This design was run with a modified .lib file in place of the original IHP SG13G2 PDK's. Gate delays, capacitances and power were changed (see the excerpt below), so these are not the results of the original IHP SG13G2. The PDK's .lef, .gds and wire RC files are unchanged.

[config.mk]
export PLATFORM = ihp-sg13g2
export DESIGN_NAME = tmr_cfg_regfile_flat
export DESIGN_NICKNAME = d
export VERILOG_FILES = /design/src/rtl/tmr_cfg_regfile_if.sv /design/src/rtl/tmr_cfg_regfile.sv /design/src/flat_wrapper.sv
export SDC_FILE = /design/constraint.sdc
export NUM_CORES = 1
export LEC_CHECK = 0
export BUFFER_PORTS_ARGS = -buffer_cell sg13g2_buf_4
export CAP_MARGIN = 5
export CORE_MARGIN = 24
export CORE_UTILIZATION = 31
export CTS_CLUSTER_DIAMETER = 30
export CTS_CLUSTER_SIZE = 4
export DETAILED_ROUTE_END_ITERATION = 8
export LIB_FILES = /design/modified/sg13g2_stdcell_typ_1p20V_25C.lib
export PLACE_DENSITY = 0.47
export SYNTH_ARGS = -nofsm -noshare
export SYNTH_HDL_FRONTEND = slang
export SYNTH_SLANG_ARGS = --single-unit
export TNS_END_PERCENT = 10
[constraint.sdc]
create_clock -name axi_aclk -period 2.2 [get_ports axi_aclk]
set_input_delay 0.11 -clock axi_aclk [delete_from_list [all_inputs] [get_ports axi_aclk]]
set_output_delay 0.11 -clock axi_aclk [all_outputs]
set_load 0.02 [all_outputs]
[src/rtl/tmr_cfg_regfile_if.sv]
// AXI4-Lite config bus seen by one TMR replica's register file.
// Handshakes: a beat transfers on a rising edge where valid & ready are both high; a source
// holds valid and its payload stable until that edge, and valid never waits on ready.
interface tmr_cfg_regfile_if #(
    parameter int ADDR_W = 32,
    parameter int DATA_W = 32
) ();
    logic [ADDR_W-1:0] awaddr;
    logic              awvalid;
    logic              awready;
    logic [DATA_W-1:0] wdata;
    logic              wvalid;
    logic              wready;
    logic [1:0]        bresp;
    logic              bvalid;
    logic              bready;
    logic [ADDR_W-1:0] araddr;
    logic              arvalid;
    logic              arready;
    logic [DATA_W-1:0] rdata;
    logic [1:0]        rresp;
    logic              rvalid;
    logic              rready;

    modport master (
        output awaddr, awvalid, wdata, wvalid, bready, araddr, arvalid, rready,
        input  awready, wready, bresp, bvalid, arready, rdata, rresp, rvalid
    );

    modport slave (
        input  awaddr, awvalid, wdata, wvalid, bready, araddr, arvalid, rready,
        output awready, wready, bresp, bvalid, arready, rdata, rresp, rvalid
    );
endinterface

[src/rtl/tmr_cfg_regfile.sv]
// Deterministic AXI4-Lite config register file for one TMR replica: reg 0 ID, reg 1 live
// status, regs 2..N-1 read/write control exported on cfg_regs with per-reg write strobes.
module tmr_cfg_regfile #(
    parameter int                            C_S_AXI_DATA_WIDTH = 32,
    parameter int                            C_S_AXI_ADDR_WIDTH = 32,
    parameter int                            NUM_REGS           = 8,
    parameter logic [C_S_AXI_DATA_WIDTH-1:0] ID_VALUE           = 32'h544D5230,
    parameter logic [C_S_AXI_DATA_WIDTH-1:0] RW_RESET           = '0
) (
    input  logic                                     axi_aclk,
    input  logic                                     axi_resetn,
    tmr_cfg_regfile_if.slave                         s00_axi,
    input  logic [C_S_AXI_DATA_WIDTH-1:0]            status_in,
    output logic [(NUM_REGS-2)*C_S_AXI_DATA_WIDTH-1:0] cfg_regs,
    output logic [NUM_REGS-1:0]                      cfg_wr_stb
);
    localparam int               DW      = C_S_AXI_DATA_WIDTH;
    localparam int               AW      = C_S_AXI_ADDR_WIDTH;
    localparam int               IDX_W   = AW - 2;
    localparam logic [IDX_W-1:0] NUM_IDX = IDX_W'(NUM_REGS);
    localparam logic [1:0]       OKAY    = 2'b00;
    localparam logic [1:0]       SLVERR  = 2'b10;

    logic                     r_aw_held;
    logic                     r_w_held;
    logic [AW-1:0]            r_awaddr;
    logic [DW-1:0]            r_wdata;
    logic                     r_bvalid;
    logic [1:0]               r_bresp;
    logic                     r_rvalid;
    logic [1:0]               r_rresp;
    logic [DW-1:0]            r_rdata;
    logic [(NUM_REGS-2)*DW-1:0] r_cfg;
    logic [NUM_REGS-1:0]      r_wr_stb;

    logic                w_aw_hs;
    logic                w_w_hs;
    logic                w_aw_av;
    logic                w_w_av;
    logic                w_b_free;
    logic                w_commit;
    logic [AW-1:0]       w_wr_addr;
    logic [DW-1:0]       w_wr_data;
    logic [IDX_W-1:0]    w_wr_idx;
    logic                w_wr_ok;
    logic [NUM_REGS-1:0] w_wr_hot;
    logic                w_arready;
    logic                w_ar_hs;
    logic [IDX_W-1:0]    w_rd_idx;
    logic [DW-1:0]       w_rd_data;
    logic [1:0]          w_rd_resp;
    logic                w_unused_addr_bits;

    assign s00_axi.awready = ~r_aw_held;
    assign s00_axi.wready  = ~r_w_held;
    assign s00_axi.bvalid  = r_bvalid;
    assign s00_axi.bresp   = r_bresp;
    assign s00_axi.arready = w_arready;
    assign s00_axi.rvalid  = r_rvalid;
    assign s00_axi.rresp   = r_rresp;
    assign s00_axi.rdata   = r_rdata;
    assign cfg_regs        = r_cfg;
    assign cfg_wr_stb      = r_wr_stb;

    // Byte-lane bits are ignored: every access is a full word.
    assign w_unused_addr_bits = ^{s00_axi.awaddr[1:0], s00_axi.araddr[1:0]};

    assign w_aw_hs   = s00_axi.awvalid & ~r_aw_held;
    assign w_w_hs    = s00_axi.wvalid & ~r_w_held;
    assign w_aw_av   = r_aw_held | w_aw_hs;
    assign w_w_av    = r_w_held | w_w_hs;
    assign w_b_free  = ~r_bvalid | s00_axi.bready;
    assign w_commit  = w_aw_av & w_w_av & w_b_free;
    assign w_wr_addr = r_aw_held ? r_awaddr : s00_axi.awaddr;
    assign w_wr_data = r_w_held ? r_wdata : s00_axi.wdata;
    assign w_wr_idx  = w_wr_addr[AW-1:2];
    assign w_wr_ok   = (w_wr_idx >= IDX_W'(2)) && (w_wr_idx < NUM_IDX);

    always_comb begin
        w_wr_hot = '0;
        for (int i = 0; i < NUM_REGS; i++) begin
            w_wr_hot[i] = w_wr_ok && (w_wr_idx == IDX_W'(i));
        end
    end

    assign w_arready = ~r_rvalid | s00_axi.rready;
    assign w_ar_hs   = s00_axi.arvalid & w_arready;
    assign w_rd_idx  = s00_axi.araddr[AW-1:2];

    always_comb begin
        w_rd_data = '0;
        w_rd_resp = SLVERR;
        if (w_rd_idx == IDX_W'(0)) begin
            w_rd_data = ID_VALUE;
            w_rd_resp = OKAY;
        end else if (w_rd_idx == IDX_W'(1)) begin
            w_rd_data = status_in;
            w_rd_resp = OKAY;
        end else begin
            for (int i = 2; i < NUM_REGS; i++) begin
                if (w_rd_idx == IDX_W'(i)) begin
                    w_rd_data = r_cfg[(i-2)*DW +: DW];
                    w_rd_resp = OKAY;
                end
            end
        end
    end

    // Write path: a channel that arrives without its partner, or while B is still
    // occupied, is parked in its holding register until the commit edge.
    always_ff @(posedge axi_aclk or negedge axi_resetn) begin
        if (!axi_resetn) begin
            r_aw_held <= 1'b0;
            r_w_held  <= 1'b0;
            r_awaddr  <= '0;
            r_wdata   <= '0;
            r_bvalid  <= 1'b0;
            r_bresp   <= OKAY;
            r_wr_stb  <= '0;
            r_cfg     <= {(NUM_REGS-2){RW_RESET}};
        end else begin
            r_wr_stb <= '0;
            if (w_commit) begin
                r_bvalid  <= 1'b1;
                r_bresp   <= w_wr_ok ? OKAY : SLVERR;
                r_aw_held <= 1'b0;
                r_w_held  <= 1'b0;
                r_wr_stb  <= w_wr_hot;
                for (int i = 2; i < NUM_REGS; i++) begin
                    if (w_wr_hot[i]) begin
                        r_cfg[(i-2)*DW +: DW] <= w_wr_data;
                    end
                end
            end else begin
                if (s00_axi.bready) begin
                    r_bvalid <= 1'b0;
                end
                if (w_aw_hs) begin
                    r_aw_held <= 1'b1;
                    r_awaddr  <= s00_axi.awaddr;
                end
                if (w_w_hs) begin
                    r_w_held <= 1'b1;
                    r_wdata  <= s00_axi.wdata;
                end
            end
        end
    end

    // Read path samples the registers before any same-edge write lands, so it sees old data.
    always_ff @(posedge axi_aclk or negedge axi_resetn) begin
        if (!axi_resetn) begin
            r_rvalid <= 1'b0;
            r_rresp  <= OKAY;
            r_rdata  <= '0;
        end else if (w_ar_hs) begin
            r_rvalid <= 1'b1;
            r_rresp  <= w_rd_resp;
            r_rdata  <= w_rd_data;
        end else if (s00_axi.rready) begin
            r_rvalid <= 1'b0;
        end
    end
endmodule

[src/flat_wrapper.sv]
// flat-port wrapper written by rule: the top's interface ports become plain ports
module tmr_cfg_regfile_flat 
#(
    parameter int                            C_S_AXI_DATA_WIDTH = 32,
    parameter int                            C_S_AXI_ADDR_WIDTH = 32,
    parameter int                            NUM_REGS           = 8,
    parameter logic [C_S_AXI_DATA_WIDTH-1:0] ID_VALUE           = 32'h544D5230,
    parameter logic [C_S_AXI_DATA_WIDTH-1:0] RW_RESET           = '0
)
  (axi_aclk, axi_resetn, status_in, cfg_regs, cfg_wr_stb, s00_axi_awaddr, s00_axi_awvalid, s00_axi_wdata, s00_axi_wvalid, s00_axi_bready, s00_axi_araddr, s00_axi_arvalid, s00_axi_rready, s00_axi_awready, s00_axi_wready, s00_axi_bresp, s00_axi_bvalid, s00_axi_arready, s00_axi_rdata, s00_axi_rresp, s00_axi_rvalid);
  tmr_cfg_regfile_if #(.ADDR_W((32)), .DATA_W((32))) s00_axi_i ();
  input  logic axi_aclk;
  input  logic axi_resetn;
  input  logic [C_S_AXI_DATA_WIDTH-1:0] status_in;
  output logic [(NUM_REGS-2)*C_S_AXI_DATA_WIDTH-1:0] cfg_regs;
  output logic [NUM_REGS-1:0] cfg_wr_stb;
  input wire logic [$bits(s00_axi_i.awaddr)-1:0] s00_axi_awaddr;
  input wire logic [$bits(s00_axi_i.awvalid)-1:0] s00_axi_awvalid;
  input wire logic [$bits(s00_axi_i.wdata)-1:0] s00_axi_wdata;
  input wire logic [$bits(s00_axi_i.wvalid)-1:0] s00_axi_wvalid;
  input wire logic [$bits(s00_axi_i.bready)-1:0] s00_axi_bready;
  input wire logic [$bits(s00_axi_i.araddr)-1:0] s00_axi_araddr;
  input wire logic [$bits(s00_axi_i.arvalid)-1:0] s00_axi_arvalid;
  input wire logic [$bits(s00_axi_i.rready)-1:0] s00_axi_rready;
  output wire logic [$bits(s00_axi_i.awready)-1:0] s00_axi_awready;
  output wire logic [$bits(s00_axi_i.wready)-1:0] s00_axi_wready;
  output wire logic [$bits(s00_axi_i.bresp)-1:0] s00_axi_bresp;
  output wire logic [$bits(s00_axi_i.bvalid)-1:0] s00_axi_bvalid;
  output wire logic [$bits(s00_axi_i.arready)-1:0] s00_axi_arready;
  output wire logic [$bits(s00_axi_i.rdata)-1:0] s00_axi_rdata;
  output wire logic [$bits(s00_axi_i.rresp)-1:0] s00_axi_rresp;
  output wire logic [$bits(s00_axi_i.rvalid)-1:0] s00_axi_rvalid;
  assign s00_axi_i.awaddr = s00_axi_awaddr;
  assign s00_axi_i.awvalid = s00_axi_awvalid;
  assign s00_axi_i.wdata = s00_axi_wdata;
  assign s00_axi_i.wvalid = s00_axi_wvalid;
  assign s00_axi_i.bready = s00_axi_bready;
  assign s00_axi_i.araddr = s00_axi_araddr;
  assign s00_axi_i.arvalid = s00_axi_arvalid;
  assign s00_axi_i.rready = s00_axi_rready;
  assign s00_axi_awready = s00_axi_i.awready;
  assign s00_axi_wready = s00_axi_i.wready;
  assign s00_axi_bresp = s00_axi_i.bresp;
  assign s00_axi_bvalid = s00_axi_i.bvalid;
  assign s00_axi_arready = s00_axi_i.arready;
  assign s00_axi_rdata = s00_axi_i.rdata;
  assign s00_axi_rresp = s00_axi_i.rresp;
  assign s00_axi_rvalid = s00_axi_i.rvalid;
  tmr_cfg_regfile #(.C_S_AXI_DATA_WIDTH(C_S_AXI_DATA_WIDTH), .C_S_AXI_ADDR_WIDTH(C_S_AXI_ADDR_WIDTH), .NUM_REGS(NUM_REGS), .ID_VALUE(ID_VALUE), .RW_RESET(RW_RESET)) u_core (.axi_aclk(axi_aclk), .axi_resetn(axi_resetn), .s00_axi(s00_axi_i), .status_in(status_in), .cfg_regs(cfg_regs), .cfg_wr_stb(cfg_wr_stb));
endmodule
[ihp-sg13g2_excerpts/config.mk]
# Excerpt of ihp-sg13g2/config.mk
# The design's config.mk overrides what is set with ?=.
export DONT_USE_CELLS += \
sg13g2_lgcp_1 \
sg13g2_sighold \
sg13g2_slgcp_1 \
sg13g2_dfrbp_2
export CORE_MARGIN ?= 17.5
export PLACE_DENSITY ?= 0.65
export MIN_ROUTING_LAYER    ?= Metal2
export MAX_ROUTING_LAYER    ?= Metal5
[ihp-sg13g2_excerpts/tech.lef]
# Excerpt of ihp-sg13g2/lef/sg13g2_tech.lef
LAYER Metal2
  TYPE ROUTING ;
  DIRECTION VERTICAL ;
  PITCH 0.48 ;
  WIDTH 0.20 ;
END Metal2
LAYER Metal3
  TYPE ROUTING ;
  DIRECTION HORIZONTAL ;
  PITCH 0.42 ;
  WIDTH 0.20 ;
END Metal3
LAYER Metal4
  TYPE ROUTING ;
  DIRECTION VERTICAL ;
  PITCH 0.48 ;
  WIDTH 0.20 ;
END Metal4
LAYER Metal5
  TYPE ROUTING ;
  DIRECTION HORIZONTAL ;
  PITCH 0.42 ;
  WIDTH 0.20 ;
END Metal5
# Excerpt of ihp-sg13g2/lef/sg13g2_stdcell.lef
SITE CoreSite
  CLASS CORE ;
  SIZE 0.48 BY 3.78 ;
END CoreSite
[ihp-sg13g2_excerpts/setRC.tcl]
# Excerpt of ihp-sg13g2/setRC.tcl
# kohm/um and pF/um, for estimates until the routed wires are extracted.
set_layer_rc -layer Metal2 -resistance 2.53519E-03 -capacitance 1.69121E-04
set_layer_rc -layer Metal3 -resistance 1.54329E-03 -capacitance 1.82832E-04
set_layer_rc -layer Metal4 -resistance 6.31424E-04 -capacitance 1.66454E-04
set_layer_rc -layer Metal5 -resistance 6.84051E-04 -capacitance 8.57431E-05
set_wire_rc -signal -resistance 2.07259E-03 -capacitance 1.73072E-04
set_wire_rc -clock -resistance 2.48603E-03 -capacitance 1.44812E-04
[ihp-sg13g2_excerpts/modified/cells.lib]
/* modified .lib (not the original values) */
/* An excerpt, not the whole library; the values are the modified ones that the flow read. It holds,
   for a selection of cell families, the type with the most total area after synthesis of the first
   run. Some cells of the worst setup path after synthesis of the first run are included. Some of
   that path's arcs have their delay table, with only the index points near the path's slews and
   loads. Where several tables fit an arc's edges, the slowest sets its delay; tables that set no
   delay on this path are left out. The other tables are samples, cut to their first index points.
   Other cells, attributes and tables are omitted. */
/* /design/modified/sg13g2_stdcell_typ_1p20V_25C.lib (modified) */
library (sg13g2_stdcell_typ_1p20V_25C) {
  delay_model : table_lookup;
  capacitive_load_unit (1,pf);
  leakage_power_unit : "1pW";
  time_unit : "1ns";
  voltage_unit : "1V";
  input_threshold_pct_fall : 50;
  input_threshold_pct_rise : 50;
  nom_voltage : 1.2;
  output_threshold_pct_fall : 50;
  output_threshold_pct_rise : 50;
  slew_lower_threshold_pct_fall : 20;
  slew_lower_threshold_pct_rise : 20;
  slew_upper_threshold_pct_fall : 80;
  slew_upper_threshold_pct_rise : 80;
  power_lut_template (POWER_7x7ds1) {
    variable_1 : input_transition_time;
    variable_2 : total_output_net_capacitance;
  }
  lu_table_template (TIMING_DELAY_7x7ds1) {
    variable_1 : input_net_transition;
    variable_2 : total_output_net_capacitance;
  }
  power_lut_template (passive_POWER_7x1ds1) {
    variable_1 : input_transition_time;
  }
  cell (sg13g2_a22oi_1) {
    area : 10.8486;
    cell_leakage_power : 202.743;
    pin (Y) {
      direction : "output";
      function : "!((A1*A2)+(B1*B2))";
      max_capacitance : 0.3;
      timing () {
        related_pin : "A1";
        timing_sense : negative_unate;
        timing_type : combinational;
        cell_rise (TIMING_DELAY_7x7ds1) {
          index_1 ("0.0186, 0.0966");
          index_2 ("0.001, 0.0234, 0.039");
          values ( \
            "0.0843575, 0.289458, 0.430156", \
            "0.127964, 0.341415, 0.482695" \
          );
        }
      }
    }
    pin (A1) {
      direction : "input";
      capacitance : 0.0033519;
    }
    pin (A2) {
      direction : "input";
      capacitance : 0.00334335;
    }
    pin (B1) {
      direction : "input";
      capacitance : 0.0032809;
    }
    pin (B2) {
      direction : "input";
      capacitance : 0.00325662;
    }
  }
  cell (sg13g2_and2_1) {
    area : 9.072;
    cell_leakage_power : 172.013;
    pin (X) {
      direction : "output";
      function : "(A*B)";
      max_capacitance : 0.3;
      timing () {
        related_pin : "A";
        timing_sense : positive_unate;
        timing_type : combinational;
        cell_rise (TIMING_DELAY_7x7ds1) {
          index_1 ("0.0186, 0.0966, 0.174");
          index_2 ("0.001, 0.0234");
          values ( \
            "0.0636456, 0.129679", \
            "0.0945477, 0.161515", \
            "0.114827, 0.182587" \
          );
        }
      }
    }
    pin (A) {
      direction : "input";
      capacitance : 0.00322905;
    }
    pin (B) {
      direction : "input";
      capacitance : 0.00322087;
    }
  }
  cell (sg13g2_buf_1) {
    area : 7.2576;
    cell_leakage_power : 195.261;
    pin (X) {
      direction : "output";
      function : "A";
      max_capacitance : 0.3;
    }
    pin (A) {
      direction : "input";
      capacitance : 0.00233129;
    }
  }
  cell (sg13g2_buf_2) {
    area : 9.072;
    pin (X) {
      direction : "output";
      function : "A";
      max_capacitance : 0.6;
      timing () {
        related_pin : "A";
        timing_sense : positive_unate;
        timing_type : combinational;
        cell_fall (TIMING_DELAY_7x7ds1) {
          index_1 ("0.0966, 0.174, 0.3294");
          index_2 ("0.0468, 0.078");
          values ( \
            "0.180968, 0.22077", \
            "0.210075, 0.25005", \
            "0.253478, 0.293388" \
          );
        }
      }
    }
    pin (A) {
      direction : "input";
      capacitance : 0.00269784;
    }
  }
  cell (sg13g2_dfrbpq_1) {
    area : 48.9888;
    cell_leakage_power : 551.357;
    pin (Q) {
      direction : "output";
      function : "IQ";
      max_capacitance : 0.3;
      timing () {
        related_pin : "CLK";
        timing_sense : non_unate;
        timing_type : rising_edge;
        cell_fall (TIMING_DELAY_7x7ds1) {
          index_1 ("0.0186, 0.0966");
          index_2 ("0.001, 0.0234, 0.039");
          values ( \
            "0.165085, 0.223756, 0.260792", \
            "0.205327, 0.264133, 0.301315" \
          );
        }
      }
    }
    pin (CLK) {
      direction : "input";
      capacitance : 0.00315744;
      internal_power () {
        rise_power (passive_POWER_7x1ds1) {
          index_1 ("0.0186, 0.0966, 0.174");
          values ( \
            "0.0123724, 0.0119398, 0.0119693" \
          );
        }
      }
    }
    pin (D) {
      direction : "input";
      capacitance : 0.00161837;
    }
    pin (RESET_B) {
      direction : "input";
      capacitance : 0.00579879;
    }
    ff (IQ,IQN) {
      clear : "RESET_B'";
      clocked_on : "CLK";
      next_state : "D";
    }
  }
  cell (sg13g2_inv_1) {
    area : 5.4432;
    cell_leakage_power : 66.7834;
    pin (Y) {
      direction : "output";
      function : "!(A)";
      max_capacitance : 0.3;
      timing () {
        related_pin : "A";
        timing_sense : negative_unate;
        timing_type : combinational;
        cell_rise (TIMING_DELAY_7x7ds1) {
          index_1 ("0.0186, 0.0966, 0.174");
          index_2 ("0.001, 0.0234, 0.039");
          values ( \
            "0.0294075, 0.121403, 0.183236", \
            "0.0569618, 0.182152, 0.246449", \
            "0.0707268, 0.230273, 0.302069" \
          );
        }
      }
    }
    pin (A) {
      direction : "input";
      capacitance : 0.00321154;
    }
  }
  cell (sg13g2_mux2_1) {
    area : 18.144;
    cell_leakage_power : 285.753;
    pin (X) {
      direction : "output";
      function : "(!S*A0)+(S*A1)";
      max_capacitance : 0.3;
      timing () {
        related_pin : "S";
        timing_sense : negative_unate;
        timing_type : combinational;
        when : "(A0 * !A1)";
        cell_rise (TIMING_DELAY_7x7ds1) {
          index_1 ("0.0186, 0.0966, 0.174, 0.3294");
          index_2 ("0.001, 0.0234, 0.039");
          values ( \
            "0.123651, 0.19774, 0.244481", \
            "0.159283, 0.233484, 0.280239", \
            "0.181443, 0.255616, 0.302287", \
            "0.212896, 0.287137, 0.333874" \
          );
        }
      }
      internal_power () {
        related_pin : "S";
        rise_power (POWER_7x7ds1) {
          index_1 ("0.0186, 0.0966, 0.174");
          index_2 ("0.001, 0.0234");
          values ( \
            "0.00807833, 0.00841706", \
            "0.00799703, 0.00831859", \
            "0.00796926, 0.00822781" \
          );
        }
      }
    }
    pin (A0) {
      direction : "input";
      capacitance : 0.00364252;
    }
    pin (A1) {
      direction : "input";
      capacitance : 0.00377884;
    }
    pin (S) {
      direction : "input";
      capacitance : 0.00661591;
    }
  }
  cell (sg13g2_nand2_1) {
    area : 7.2576;
    cell_leakage_power : 155.179;
    pin (Y) {
      direction : "output";
      function : "!(A*B)";
      max_capacitance : 0.3;
    }
    pin (A) {
      direction : "input";
      capacitance : 0.00300137;
    }
    pin (B) {
      direction : "input";
      capacitance : 0.00309724;
    }
  }
  cell (sg13g2_nand4_1) {
    area : 10.8864;
    pin (Y) {
      direction : "output";
      function : "!(A*B*C*D)";
      max_capacitance : 0.3;
      timing () {
        related_pin : "A";
        timing_sense : negative_unate;
        timing_type : combinational;
        cell_fall (TIMING_DELAY_7x7ds1) {
          index_1 ("0.174, 0.3294, 0.6408");
          index_2 ("0.001, 0.0234, 0.039");
          values ( \
            "0.0976349, 0.290635, 0.409424", \
            "0.122942, 0.348311, 0.473009", \
            "0.16002, 0.440031, 0.583454" \
          );
        }
      }
    }
    pin (A) {
      direction : "input";
      capacitance : 0.00298587;
    }
    pin (B) {
      direction : "input";
      capacitance : 0.00313075;
    }
    pin (C) {
      direction : "input";
      capacitance : 0.00315023;
    }
    pin (D) {
      direction : "input";
      capacitance : 0.00311931;
    }
  }
  cell (sg13g2_nor2_1) {
    area : 7.2576;
    cell_leakage_power : 105.313;
    pin (Y) {
      direction : "output";
      function : "!(A+B)";
      max_capacitance : 0.3;
    }
    pin (A) {
      direction : "input";
      capacitance : 0.00416573;
    }
    pin (B) {
      direction : "input";
      capacitance : 0.00399911;
    }
  }
  cell (sg13g2_nor4_1) {
    area : 10.8864;
    pin (Y) {
      direction : "output";
      function : "!(A+B+C+D)";
      max_capacitance : 0.3;
      timing () {
        related_pin : "A";
        timing_sense : negative_unate;
        timing_type : combinational;
        cell_rise (TIMING_DELAY_7x7ds1) {
          index_1 ("0.0186, 0.0966, 0.174");
          index_2 ("0.001, 0.0234, 0.039");
          values ( \
            "0.187709, 0.619815, 0.916871", \
            "0.228681, 0.66205, 0.959858", \
            "0.255979, 0.693331, 0.991728" \
          );
        }
      }
    }
    pin (A) {
      direction : "input";
      capacitance : 0.00409185;
    }
    pin (B) {
      direction : "input";
      capacitance : 0.00411411;
    }
    pin (C) {
      direction : "input";
      capacitance : 0.00407209;
    }
    pin (D) {
      direction : "input";
      capacitance : 0.00388065;
    }
  }
  cell (sg13g2_o21ai_1) {
    area : 9.072;
    cell_leakage_power : 172.23;
    pin (Y) {
      direction : "output";
      function : "!((A1+A2)*B1)";
      max_capacitance : 0.3;
      timing () {
        related_pin : "B1";
        timing_sense : negative_unate;
        timing_type : combinational;
        when : "(!A1 * A2)";
        cell_rise (TIMING_DELAY_7x7ds1) {
          index_1 ("0.0966, 0.174, 0.3294");
          index_2 ("0.001, 0.0234");
          values ( \
            "0.0584906, 0.17229", \
            "0.0731394, 0.214636", \
            "0.0939008, 0.282644" \
          );
        }
      }
      internal_power () {
        related_pin : "B1";
        rise_power (POWER_7x7ds1) {
          index_1 ("0.0186, 0.0966, 0.174");
          index_2 ("0.001, 0.0234, 0.039");
          values ( \
            "0.00200232, 0.00260952, 0.00260051", \
            "0.00182099, 0.00233046, 0.00237654", \
            "0.0019963, 0.00215943, 0.00232065" \
          );
        }
      }
    }
    pin (A1) {
      direction : "input";
      capacitance : 0.00451788;
    }
    pin (A2) {
      direction : "input";
      capacitance : 0.0044764;
    }
    pin (B1) {
      direction : "input";
      capacitance : 0.0043009;
    }
  }
  cell (sg13g2_or2_1) {
    area : 9.072;
    pin (X) {
      direction : "output";
      function : "(A+B)";
      max_capacitance : 0.3;
      timing () {
        related_pin : "A";
        timing_sense : positive_unate;
        timing_type : combinational;
        cell_fall (TIMING_DELAY_7x7ds1) {
          index_1 ("0.0186, 0.0966, 0.174");
          index_2 ("0.001, 0.0234");
          values ( \
            "0.127038, 0.215605", \
            "0.167261, 0.256954", \
            "0.195355, 0.287355" \
          );
        }
      }
    }
    pin (A) {
      direction : "input";
      capacitance : 0.003555;
    }
    pin (B) {
      direction : "input";
      capacitance : 0.00330785;
    }
  }
  cell (sg13g2_or3_1) {
    area : 12.7008;
    cell_leakage_power : 137.773;
    pin (X) {
      direction : "output";
      function : "(A+B+C)";
      max_capacitance : 0.3;
    }
    pin (A) {
      direction : "input";
      capacitance : 0.00373569;
    }
    pin (B) {
      direction : "input";
      capacitance : 0.00363979;
    }
    pin (C) {
      direction : "input";
      capacitance : 0.00346044;
    }
  }
  cell (sg13g2_tielo) {
    area : 7.2576;
    cell_leakage_power : 59.005;
    pin (L_LO) {
      direction : "output";
      function : "0";
    }
  }
}
# results with the modified .lib
# Cells and area after synthesis of the first run, for the excerpt's cell types
[synth_cells_by_type]
columns = ["cell_type", "n", "area_um2"]
rows = [
  ["dfrbpq_1", 298, 14598.7],
  ["mux2_1", 205, 3719.5],
  ["o21ai_1", 98, 889.1],
  ["nand2_1", 112, 812.9],
  ["a22oi_1", 62, 672.6],
  ["buf_1", 83, 602.4],
  ["and2_1", 41, 372.0],
  ["nor2_1", 46, 333.8],
  ["nor4_1", 18, 196.0],
  ["inv_1", 33, 179.6],
  ["buf_2", 13, 117.9],
  ["nand4_1", 10, 108.9],
  ["or3_1", 7, 88.9],
  ["or2_1", 4, 36.3],
  ["tielo", 1, 7.3],
  ["other types (15)", 218, 2571.0],
  ["total", 1249, 25306.7],
]

# Worst setup path after synthesis of the first run, arc by arc
# Ideal clock, no wire load.
[synth_path_start]
path_type = "register to register"
launch_clk_at_ns = 0.0000
[synth_path_arcs]
columns = ["cell_type", "pins", "edges", "input_transition_ns", "fanout", "output_load_pF", "arc_delay_ns"]
rows = [
  ["dfrbpq_1", "CLK->Q", "rise->fall", 0.0000, 2, 0.0065, 0.1699],
  ["buf_1", "A->X", "fall->fall", 0.0324, 10, 0.0389, 0.1680],
  ["nor4_1", "A->Y", "fall->rise", 0.1424, 1, 0.0030, 0.2841],
  ["nand4_1", "A->Y", "rise->fall", 0.1914, 1, 0.0042, 0.1284],
  ["o21ai_1", "B1->Y", "fall->rise", 0.1052, 6, 0.0186, 0.1519],
  ["nand3_1", "A->Y", "rise->fall", 0.2554, 3, 0.0107, 0.1708],
  ["or2_1", "A->X", "fall->fall", 0.1409, 1, 0.0023, 0.1886],
  ["buf_1", "A->X", "fall->fall", 0.0399, 6, 0.0276, 0.1432],
  ["buf_2", "A->X", "fall->fall", 0.1046, 10, 0.0656, 0.2079],
  ["mux2_1", "S->X", "fall->rise", 0.1246, 1, 0.0016, 0.1693],
]
[synth_path_end]
arrival_ns = 1.7820
required_ns = 2.0714
path_slack_ns = 0.2894

# results with the modified .lib
==> flow_summary.json, run 1 <==
{
  "initial_antenna_violation_count": 0,
  "std_cell_rows": 74,
  "port-buffer-count": 367,
  "syn_inst": 1249,
  "max_freq_mhz": 504,
  "cts_made_buffers": 118,
  "cts_num_sinks": 298,
  "grt_pass1_wl_mm": 118,
  "path_clk_slew_ns": 0.02,
  "vias": 12200,
  "chipWidth_um": 334,
  "flow.area_growth_from_synthesis_pct": 54.8,
  "postSynthAreaPerCell_um2": 20.3,
  "post-route-period-util_pct": 90.2,
  "number_of_design_rule_violations_left_by_the_first_detailed_router_iteration": 621,
  "cts-root-to-sink-buffers": 3,
  "mappedNetlistArea_mm2": 0.0253,
  "max_slew.worst_pin.slew_ns": 0.775,
  "start_util_pct": 31.7,
  "pwr-share-comb_pct": 7.6,
  "detail_route.wl_per_cell_um": 42.3,
  "setup_violations": 0,
  "ctsRootBufferMaster": "sg13g2_buf_16",
  "maxSlewViolCount": 0,
  "power-per-cell-area_mw_per_mm2": 594,
  "antenna_left": 0,
  "tap-cell-count": 0,
  "vias_per_cell": 6.15,
  "number_of_max_fanout_violations_in_the_final_report": 1,
  "globalRouteOverflowTotal": 0,
  "criticalPathCategory": "input port to register",
  "ys_seq_area_share_pct": 57.7,
  "power.switching_uw": 4180,
  "grt_util_all_layers_pct": 9.79,
  "layout_skew_ns": 0.0105,
  "grt_pass1_vias": 13200,
  "power.ir.vdd_worst_mv": 19.9,
  "worstHoldPathType": "input port to register",
  "crit_arrival_ns": 2.21,
  "status": "finished with violations",
  "cts_setup_buffers": 0,
  "clkLatencyLatePin_ns": 0.39,
  "dieArea_mm2": 0.111,
  "slew_headroom_pct": 69.1,
  "synthDistinctLibCells": 30,
  "drt-pass1-iter-count": 5,
  "wp_data_required_ns": 2.43,
  "power_frac_clock_pct": 51.8,
  "final_nets": 2051,
  "switching_share_pct": 18.0,
  "ant_diodes": 0,
  "setup.worst_path.start_class": "input port",
  "tritoncts": "done",
  "place_area_mm2": 0.0318,
  "place_congestion": 0.584,
  "htree_num_levels": 4,
  "fp.coreArea_mm2": 0.0799,
  "seq_power_share_pct": 40.6,
  "pin_count": 376,
  "unrepaired_setup_endpoints_after_global_routing": "false",
  "power.static_leakage_uw": 3.33,
  "finalWirelength_mm": 84.3,
  "grt_max_degree": 17,
  "worst_setup_path_end_kind": "register",
  "period_minus_slack_ns": 1.98,
  "detail_route.drc_violations": 0,
  "maxCapViolations": 0,
  "half_perimeter_wire_length_after_placement_mm": 67.8,
  "synth_warnings": 1,
  "finalHoldViolations": 0,
  "dieHeight_um": 334,
  "most_frequent_standard_cell_in_the_layout_excluding_fill_and_tap_cells": "sg13g2_buf_4",
  "failed_checks": "fanout limit",
  "final_area_mm2": 0.0392,
  "synth_seq_cells": 298,
  "final_cell_mix": "sg13g2_buf_4, sg13g2_dfrbpq_1, sg13g2_mux2_1",
  "drive_gt1_share_pct": 30.9,
  "worstPathMaxFanout": 8,
  "fin_setup_tns_ns": 0,
  "power_report.internal_total_uw": 19100
}
==> cell type report <==
cell class / instances / area, um^2
clock buffers: 129 / 5850
clock inverters: 66 / 421
fillers: 4404 / 40700
inverters: 33 / 181
multi-input cells: 821 / 9820
flip-flops and latches: 298 / 14600
tie cells: 4 / 29.0
repair buffers: 640 / 8270
==> per-layer routing <==
layer   vias up  global-route usage, %  routed length, um
Metal2     5851                   22.3              41800
Metal4        5                  0.307               1840
Metal1     6169                      -                  -
Metal5        -                      0                 19
Metal3      212                   17.1              40600
==> sequential cells by signal, summed over array words and instances, names as in the netlist <==
name / cells
u_core.r_awaddr: 30
u_core.r_aw_held: 1
u_core.s00_axi.rresp: 1
u_core.cfg_wr_stb: 6
u_core.s00_axi.bresp: 1
u_core.s00_axi.rvalid: 1
u_core.r_wdata: 32
u_core.r_w_held: 1
u_core.s00_axi.bvalid: 1
u_core.cfg_regs: 192
u_core.s00_axi.rdata: 32
==> synth_stat cells <==
| cell type | number | share of area (%) |
|---|---|---|
| sg13g2_or4_1 | 1 | 0.057 |
| sg13g2_mux2_1 | 205 | 15 |
| sg13g2_nor2_1 | 46 | 1.3 |
| sg13g2_tielo | 1 | 0.029 |
| sg13g2_a21oi_1 | 62 | 2.2 |
| sg13g2_nand4_1 | 10 | 0.43 |
| sg13g2_or3_1 | 7 | 0.35 |
| sg13g2_and2_1 | 41 | 1.5 |
| sg13g2_and4_1 | 4 | 0.23 |
| sg13g2_nor4_1 | 18 | 0.77 |
| sg13g2_a21o_1 | 38 | 1.9 |
| sg13g2_a221oi_1 | 20 | 1.1 |
| sg13g2_mux4_1 | 8 | 1.2 |
| sg13g2_dfrbpq_1 | 298 | 58 |
| sg13g2_o21ai_1 | 98 | 3.5 |
| sg13g2_nand3_1 | 21 | 0.75 |
| sg13g2_nor2b_1 | 9 | 0.32 |
| sg13g2_nor3_2 | 2 | 0.13 |
| sg13g2_or2_1 | 4 | 0.14 |
| sg13g2_nand2_1 | 112 | 3.2 |
| sg13g2_nor4_2 | 2 | 0.17 |
| sg13g2_and3_1 | 7 | 0.35 |
| sg13g2_nor3_1 | 22 | 0.79 |
| sg13g2_buf_2 | 13 | 0.47 |
| sg13g2_nor2_2 | 2 | 0.086 |
| sg13g2_a22oi_1 | 62 | 2.7 |
| sg13g2_inv_1 | 33 | 0.71 |
| sg13g2_nand3b_1 | 5 | 0.25 |
| sg13g2_nand2b_1 | 15 | 0.54 |
| sg13g2_buf_1 | 83 | 2.4 |
==> power by group through the flow <==
| stage | registers, uW | clock network (uW) | logic [uW] |
|---|---|---|---|
| finish | 9440 | 12000 | 1760 |
| global placement | 9490 | 0 | 1680 |
| global route | 9490 | 12400 | 1930 |
| floorplan | 9450 | 0 | 974 |
| detailed placement | 9490 | 0 | 1690 |
| CTS | 9440 | 12100 | 1780 |
==> worst paths after layout <==
path,slack (ns),end,cells after the start,from
min in group asynchronous,0.15,u_core.r_awaddr[6],2,axi_resetn
min reg2reg,0.32,u_core.s00_axi.rdata[31],2,u_core.s00_axi.rdata[31]
max,0.22,u_core.cfg_regs[142],11,s00_axi_awaddr[25]
max in group asynchronous,1.39,u_core.cfg_regs[104],4,axi_resetn
max reg2reg,0.24,u_core.cfg_regs[68],8,u_core.r_aw_held
min,0.05,u_core.s00_axi.rdata[25],3,status_in[25]
==> per-stage QoR <==
step           setup WS, ns  hold slack [ns]  util (%)  std cells  total power [uW]
6_report              0.217           0.0532      49.0       1991             23300
5_1_grt              0.0441           0.0605      49.0       1991             23800
2_1_floorplan         0.289            0.208         -       1252             10400
4_1_cts              0.0352          0.00654      49.0       1991             23300
3_3_place_gp         0.0688            0.290      39.8       1731             11200
3_5_place_dp         0.0509            0.292      39.8       1731             11200
==> logic make-up after synthesis <==
logic type | Yosys count | synth area share [%]
simple gates | 328 | 11.4
flops | 298 | 57.7
compound gates | 280 | 11.4
mux | 213 | 15.9
buf+inv | 129 | 3.56
other cells | 1 | 0.0287
==> critical path: stages <==
cell                  delay (ns)
sg13g2_dlygate4sd3_1        0.41
sg13g2_buf_4                0.09
sg13g2_nor4_1               0.31
sg13g2_nand4_1              0.20
sg13g2_o21ai_1              0.14
sg13g2_buf_1                0.19
sg13g2_nand4_1              0.18
sg13g2_buf_4                0.19
sg13g2_buf_4                0.13
sg13g2_buf_2                0.14
sg13g2_o21ai_1              0.12
==> what timing repair did <==
item | in CTS | in global routing
hold buffers | 65 | 0
endpoints found under the setup margin | 0 | 73
endpoints found under the hold margin | 64 | 0
gates resized for setup | 0 | 6
No activity file was read; power rests on OpenSTA's default activity.
==> run 2: changes to the inputs <==
--- a/config.mk
+++ b/config.mk
@@ -7,13 +7,14 @@
 export LEC_CHECK = 0
 export BUFFER_PORTS_ARGS = -buffer_cell sg13g2_buf_4
 export CAP_MARGIN = 5
-export CORE_MARGIN = 24
+export CORE_MARGIN = 20
 export CORE_UTILIZATION = 31
 export CTS_CLUSTER_DIAMETER = 30
 export CTS_CLUSTER_SIZE = 4
 export DETAILED_ROUTE_END_ITERATION = 8
 export LIB_FILES = /design/modified/sg13g2_stdcell_typ_1p20V_25C.lib
 export PLACE_DENSITY = 0.47
+export RECOVER_POWER = 25
 export SYNTH_ARGS = -nofsm -noshare
 export SYNTH_HDL_FRONTEND = slang
 export SYNTH_SLANG_ARGS = --single-unit
# results with the modified .lib
==> flow_summary.json, run 2 (synthesis gave the netlist of run 1 again) <==
{
  "status": "finished with violations",
  "failed_checks": "fanout limit",
  "initial_antenna_violation_count": 0,
  "setup_violations": 0,
  "unrepaired_setup_endpoints_after_global_routing": "false",
  "max_slew.worst_pin.slew_ns": 0.713,
  "holdPathEnd": "u_core.s00_axi.rdata[25]",
  "sequential_cell_area_mm2": 0.0146,
  "regToRegEndpoint": "u_core.cfg_regs[76]",
  "whs_path_depth": 3,
  "power.static_leakage_uw": 3.30,
  "cts_num_sinks": 298,
  "power.ir.vdd_worst_mv": 9.02,
  "half_perimeter_wire_length_after_placement_mm": 68.4,
  "tritoncts": "done",
  "switching_share_pct": 18.0,
  "clkLatencyLatePin_ns": 0.39,
  "antenna_left": 0,
  "finalWirelength_mm": 84.7,
  "utilization_pct": 48.0,
  "path_clk_slew_ns": 0.02,
  "max_freq_mhz": 498,
  "wp_data_required_ns": 2.42,
  "post-place-cells": 1731,
  "critical_path.reg2reg.startpoint": "u_core.r_awaddr[5]",
  "maxCapViolations": 0,
  "final_nets": 2054,
  "final_area_mm2": 0.0383,
  "maxSlewViolCount": 0,
  "drt-pass1-iter-count": 5,
  "grt_max_degree": 17,
  "p_total_uw": 23300,
  "std_cell_rows": 74,
  "detail_route.wl_per_cell_um": 42.4,
  "number_of_design_rule_violations_left_by_the_first_detailed_router_iteration": 654,
  "layout_skew_ns": 0.0100,
  "final_cell_mix": "sg13g2_dfrbpq_1, sg13g2_buf_1, sg13g2_buf_4",
  "drive_gt1_share_pct": 23.8,
  "power.switching_uw": 4210,
  "worst_setup_path_end_kind": "register",
  "most_frequent_standard_cell_in_the_layout_excluding_fill_and_tap_cells": "sg13g2_dfrbpq_1",
  "start_util_pct": 31.7,
  "fp.coreArea_mm2": 0.0798,
  "dieHeight_um": 326,
  "worstHoldPathType": "input port to register",
  "vias_per_cell": 6.11,
  "multi_input_area_mm2": 0.00982,
  "ctsRootBufferMaster": "sg13g2_buf_16",
  "period_minus_slack_ns": 2.01,
  "htree_num_levels": 4,
  "rrSetupSlack_ns": 0.21,
  "ant_diodes": 0,
  "criticalPathCategory": "input port to register",
  "place_area_mm2": 0.0318,
  "rr_worst_depth": 8,
  "num-fill-cells": 4576,
  "cts-root-to-sink-buffers": 3,
  "port-buffer-count": 367,
  "chipWidth_um": 326,
  "number_of_max_fanout_violations_in_the_final_report": 1,
  "post-route-period-util_pct": 91.4,
  "vias": 12200,
  "dieArea_mm2": 0.106,
  "finalHoldViolations": 0,
  "power_report.internal_total_uw": 19100,
  "fin_setup_tns_ns": 0,
  "worstPathMaxFanout": 8,
  "crit_arrival_ns": 2.23,
  "largest_reg_flops": 192,
  "pin_count": 376,
  "tap-cell-count": 0,
  "flow.area_growth_from_synthesis_pct": 51.2,
  "setup.worst_path.start_class": "input port",
  "slew_headroom_pct": 71.6,
  "grt_util_all_layers_pct": 10.3,
  "detail_route.drc_violations": 0,
  "grt_pass1_vias": 13200,
  "globalRouteOverflowTotal": 0,
  "power-per-cell-area_mw_per_mm2": 609,
  "grt_pass1_wl_mm": 119,
  "layout.cells.non_filler": 1995,
  "power_frac_clock_pct": 52.1,
  "seq_power_share_pct": 40.5,
  "holdCritStartpoint": "status_in[25]",
  "place_congestion": 0.575,
  "pwr-share-comb_pct": 7.5,
  "cts_made_buffers": 119
}
-- run 2: cell types whose count changed in the layout (fill, tap and decap cells not counted), sizes merged --
| cell | previous run | this run |
|---|---|---|
| buf | 704 | 707 |
| dlygate4sd3 | 65 | 66 |
-- run 2: power groups by stage --
stage          Combinational [uW]  Sequential [uW]  Clock, uW
6_report                     1740             9430      12100
5_1_grt                      1900             9480      12500
4_1_cts                      1790             9430      12200
3_5_place_dp                 1700             9500          0
3_3_place_gp                 1690             9490          0
2_1_floorplan                 974             9450          0
-- run 2: routing by layer --
| metal | up-vias | wire [um] | GRT usage [%] |
|---|---|---|---|
| Metal2 | 5838 | 41500 | 22.8 |
| Metal4 | 0 | 1300 | 0.104 |
| Metal3 | 179 | 41800 | 18.5 |
| Metal5 | - | 0 | 0 |
| Metal1 | 6167 | - | - |
-- run 2: worst max-delay path by stage --
stage	start	endpoint	slack [ns]	depth (start not counted)
floorplan	u_core.r_aw_held	u_core.cfg_regs[164]	0.29	9
global placement	s00_axi_araddr[8]	u_core.s00_axi.rdata[29]	0.08	9
global route	u_core.r_awaddr[25]	u_core.cfg_regs[50]	0.02	9
finish	s00_axi_awaddr[25]	u_core.cfg_regs[50]	0.19	11
CTS	u_core.r_aw_held	u_core.cfg_regs[10]	0.12	8
detailed placement	s00_axi_araddr[28]	u_core.s00_axi.rdata[29]	0.07	8
-- run 2: critical path, stage by stage --
cell	delay (ns)
sg13g2_dlygate4sd3_1	0.41
sg13g2_buf_4	0.09
sg13g2_nor4_1	0.33
sg13g2_nand4_1	0.18
sg13g2_o21ai_1	0.13
sg13g2_buf_1	0.19
sg13g2_nand4_1	0.15
sg13g2_buf_1	0.15
sg13g2_buf_2	0.17
sg13g2_buf_2	0.18
sg13g2_o21ai_1	0.13
-- run 2: timing repair --
action / in CTS / in global routing
hold buffers: 66 / 0
setup buffers: 0 / 1
endpoints found under the hold margin: 68 / 0
setup endpoints to repair: 0 / 78
gates resized for setup: 0 / 4
-- run 2: through the flow --
step / setup WS [ns] / hold WS [ns]
floorplan: 0.289 / 0.208
global placement: 0.0806 / 0.289
detailed placement: 0.0690 / 0.291
CTS: 0.116 / 0.00312
global route: 0.0182 / 0.0329
finish: 0.190 / 0.0458
-- run 2: final cells by class --
class | count | area share, %
tie | 4 | 0.0759
timing repair buffer | 642 | 19.1
sequential | 298 | 38.2
inverter | 33 | 0.470
clock inverter | 66 | 1.09
multi-input combinational | 821 | 25.7
clock buffer | 131 | 15.4
==> run 3: changes to the inputs <==
--- a/config.mk
+++ b/config.mk
@@ -7,13 +7,15 @@
 export LEC_CHECK = 0
 export BUFFER_PORTS_ARGS = -buffer_cell sg13g2_buf_4
 export CAP_MARGIN = 5
+export CELL_PAD_IN_SITES_DETAIL_PLACEMENT = 1
+export CELL_PAD_IN_SITES_GLOBAL_PLACEMENT = 2
 export CORE_MARGIN = 20
 export CORE_UTILIZATION = 31
 export CTS_CLUSTER_DIAMETER = 30
 export CTS_CLUSTER_SIZE = 4
 export DETAILED_ROUTE_END_ITERATION = 8
 export LIB_FILES = /design/modified/sg13g2_stdcell_typ_1p20V_25C.lib
-export PLACE_DENSITY = 0.47
+export PLACE_DENSITY = 0.67
 export RECOVER_POWER = 25
 export SYNTH_ARGS = -nofsm -noshare
 export SYNTH_HDL_FRONTEND = slang
# results with the modified .lib
==> flow_summary.json, run 3 (synthesis gave the netlist of run 1 again) <==
{
  "status": "finished with violations",
  "failed_checks": "fanout limit",
  "number_of_max_fanout_violations_in_the_final_report": 1,
  "multi_input_area_mm2": 0.00983,
  "unrepaired_setup_endpoints_after_global_routing": "false",
  "max_freq_mhz": 500,
  "setup_violations": 0,
  "ctsRootBufferMaster": "sg13g2_buf_16",
  "power.ir.vdd_worst_mv": 11.0,
  "maxSlewViolCount": 0,
  "std_cell_rows": 74,
  "grt_max_degree": 17,
  "ant_diodes": 0,
  "post-route-period-util_pct": 91.0,
  "grt_pass1_wl_mm": 123,
  "rr_worst_depth": 8,
  "fp.coreArea_mm2": 0.0798,
  "slew_headroom_pct": 78.1,
  "whs_path_depth": 3,
  "detail_route.drc_violations": 0,
  "place_congestion": 0.586,
  "tap-cell-count": 0,
  "criticalPathCategory": "input port to register",
  "power-per-cell-area_mw_per_mm2": 604,
  "globalRouteOverflowTotal": 0,
  "vias_per_cell": 6.24,
  "power.static_leakage_uw": 3.17,
  "grt_util_all_layers_pct": 10.6,
  "worst_setup_path_end_kind": "register",
  "layout_skew_ns": 0.0107,
  "clkLatencyLatePin_ns": 0.39,
  "sequential_cell_area_mm2": 0.0146,
  "half_perimeter_wire_length_after_placement_mm": 69.1,
  "pre_cts_slack_ns": -0.0758,
  "dieArea_mm2": 0.106,
  "port-buffer-count": 367,
  "vias": 12500,
  "worstPathMaxFanout": 7,
  "number_of_design_rule_violations_left_by_the_first_detailed_router_iteration": 576,
  "final_nets": 2061,
  "detail_route.wl_per_cell_um": 44.1,
  "crit_arrival_ns": 2.25,
  "flow.area_growth_from_synthesis_pct": 52.0,
  "finalHoldViolations": 0,
  "cts_num_sinks": 298,
  "htree_num_levels": 4,
  "finalHoldWorstSlack_ns": 0.0958,
  "tritoncts": "done",
  "initial_antenna_violation_count": 0,
  "pin_count": 376,
  "setup.worst_path.start_class": "input port",
  "path_clk_slew_ns": 0.02,
  "num-fill-cells": 4962,
  "grt_pass1_vias": 13400,
  "cts_made_buffers": 117,
  "layout_setup_ws_ns": 0.198,
  "final_cell_mix": "sg13g2_buf_4, sg13g2_dfrbpq_1, sg13g2_buf_1",
  "max_slew.worst_pin.slew_ns": 0.548,
  "wp_data_required_ns": 2.45,
  "drt-pass1-iter-count": 4,
  "dieHeight_um": 326,
  "finalWirelength_mm": 87.9,
  "period_minus_slack_ns": 2.00,
  "maxCapViolations": 0,
  "drive_gt1_share_pct": 24.9,
  "antenna_left": 0,
  "cts-root-to-sink-buffers": 3,
  "start_util_pct": 31.7,
  "largest_reg_flops": 192,
  "worstHoldPathType": "input port to register",
  "chipWidth_um": 326
}
run 3: final timing paths:
kind,end,from,slack [ns]
worst min register to register,u_core.s00_axi.rdata[23],u_core.s00_axi.rdata[23],0.32
worst max-delay path,u_core.cfg_regs[168],s00_axi_awaddr[25],0.20
worst min-delay path,u_core.r_w_held,s00_axi_wvalid,0.1
worst max register to register,u_core.cfg_regs[168],u_core.r_awaddr[25],0.21
min in group asynchronous,u_core.cfg_wr_stb[3],axi_resetn,0.48
max in group asynchronous,u_core.s00_axi.rdata[0],axi_resetn,0.62
run 3: layer usage:
layer	global-route usage [%]	wire, um
Metal2	24.5	44200
Metal5	0	15
Metal4	0.0638	1260
Metal3	18.4	42400
run 3: final cells by class:
type / instances / share of cell area, %
clock buffers: 129 / 15.2
inverters: 33 / 0.467
clock inverters: 60 / 0.958
multi-input cells: 821 / 25.5
tie cells: 4 / 0.0755
flip-flops and latches: 298 / 38.0
repair buffers: 651 / 19.8
run 3: through the flow:
stage	instance area (um^2)	TNS (ns)	cells	power (uW)	util [%]
6_report	38500	0	1996	23200	48.2
2_1_floorplan	25300	0	1252	10400	-
3_3_place_gp	31900	-0.0777	1741	11100	40.0
5_1_grt	38500	0	1996	23700	48.2
4_1_cts	39200	0	1996	23300	49.1
3_5_place_dp	31900	-0.224	1741	11200	40.0
run 3: critical path, cell delays in order:
cell and delay (ns):
sg13g2_dlygate4sd3_1 0.41, sg13g2_buf_4 0.09, sg13g2_nor4_1 0.31, sg13g2_nand4_1 0.20, sg13g2_o21ai_1 0.15, sg13g2_nand3_1 0.19, sg13g2_or2_2 0.29, sg13g2_buf_4 0.16
sg13g2_buf_4 0.18, sg13g2_mux2_1 0.17
run 3: what timing repair did:
action	4_1_cts	5_1_grt
endpoints found under the hold margin	65	0
gates resized for setup	0	7
setup buffers	0	0
hold buffers	66	0
setup endpoints to repair	0	39
run 3: report_power, final:
part           switching (uW)  internal, uW
combinational             943           794
sequential                269          9170
clock                    2990          9050
total                    4200         19000
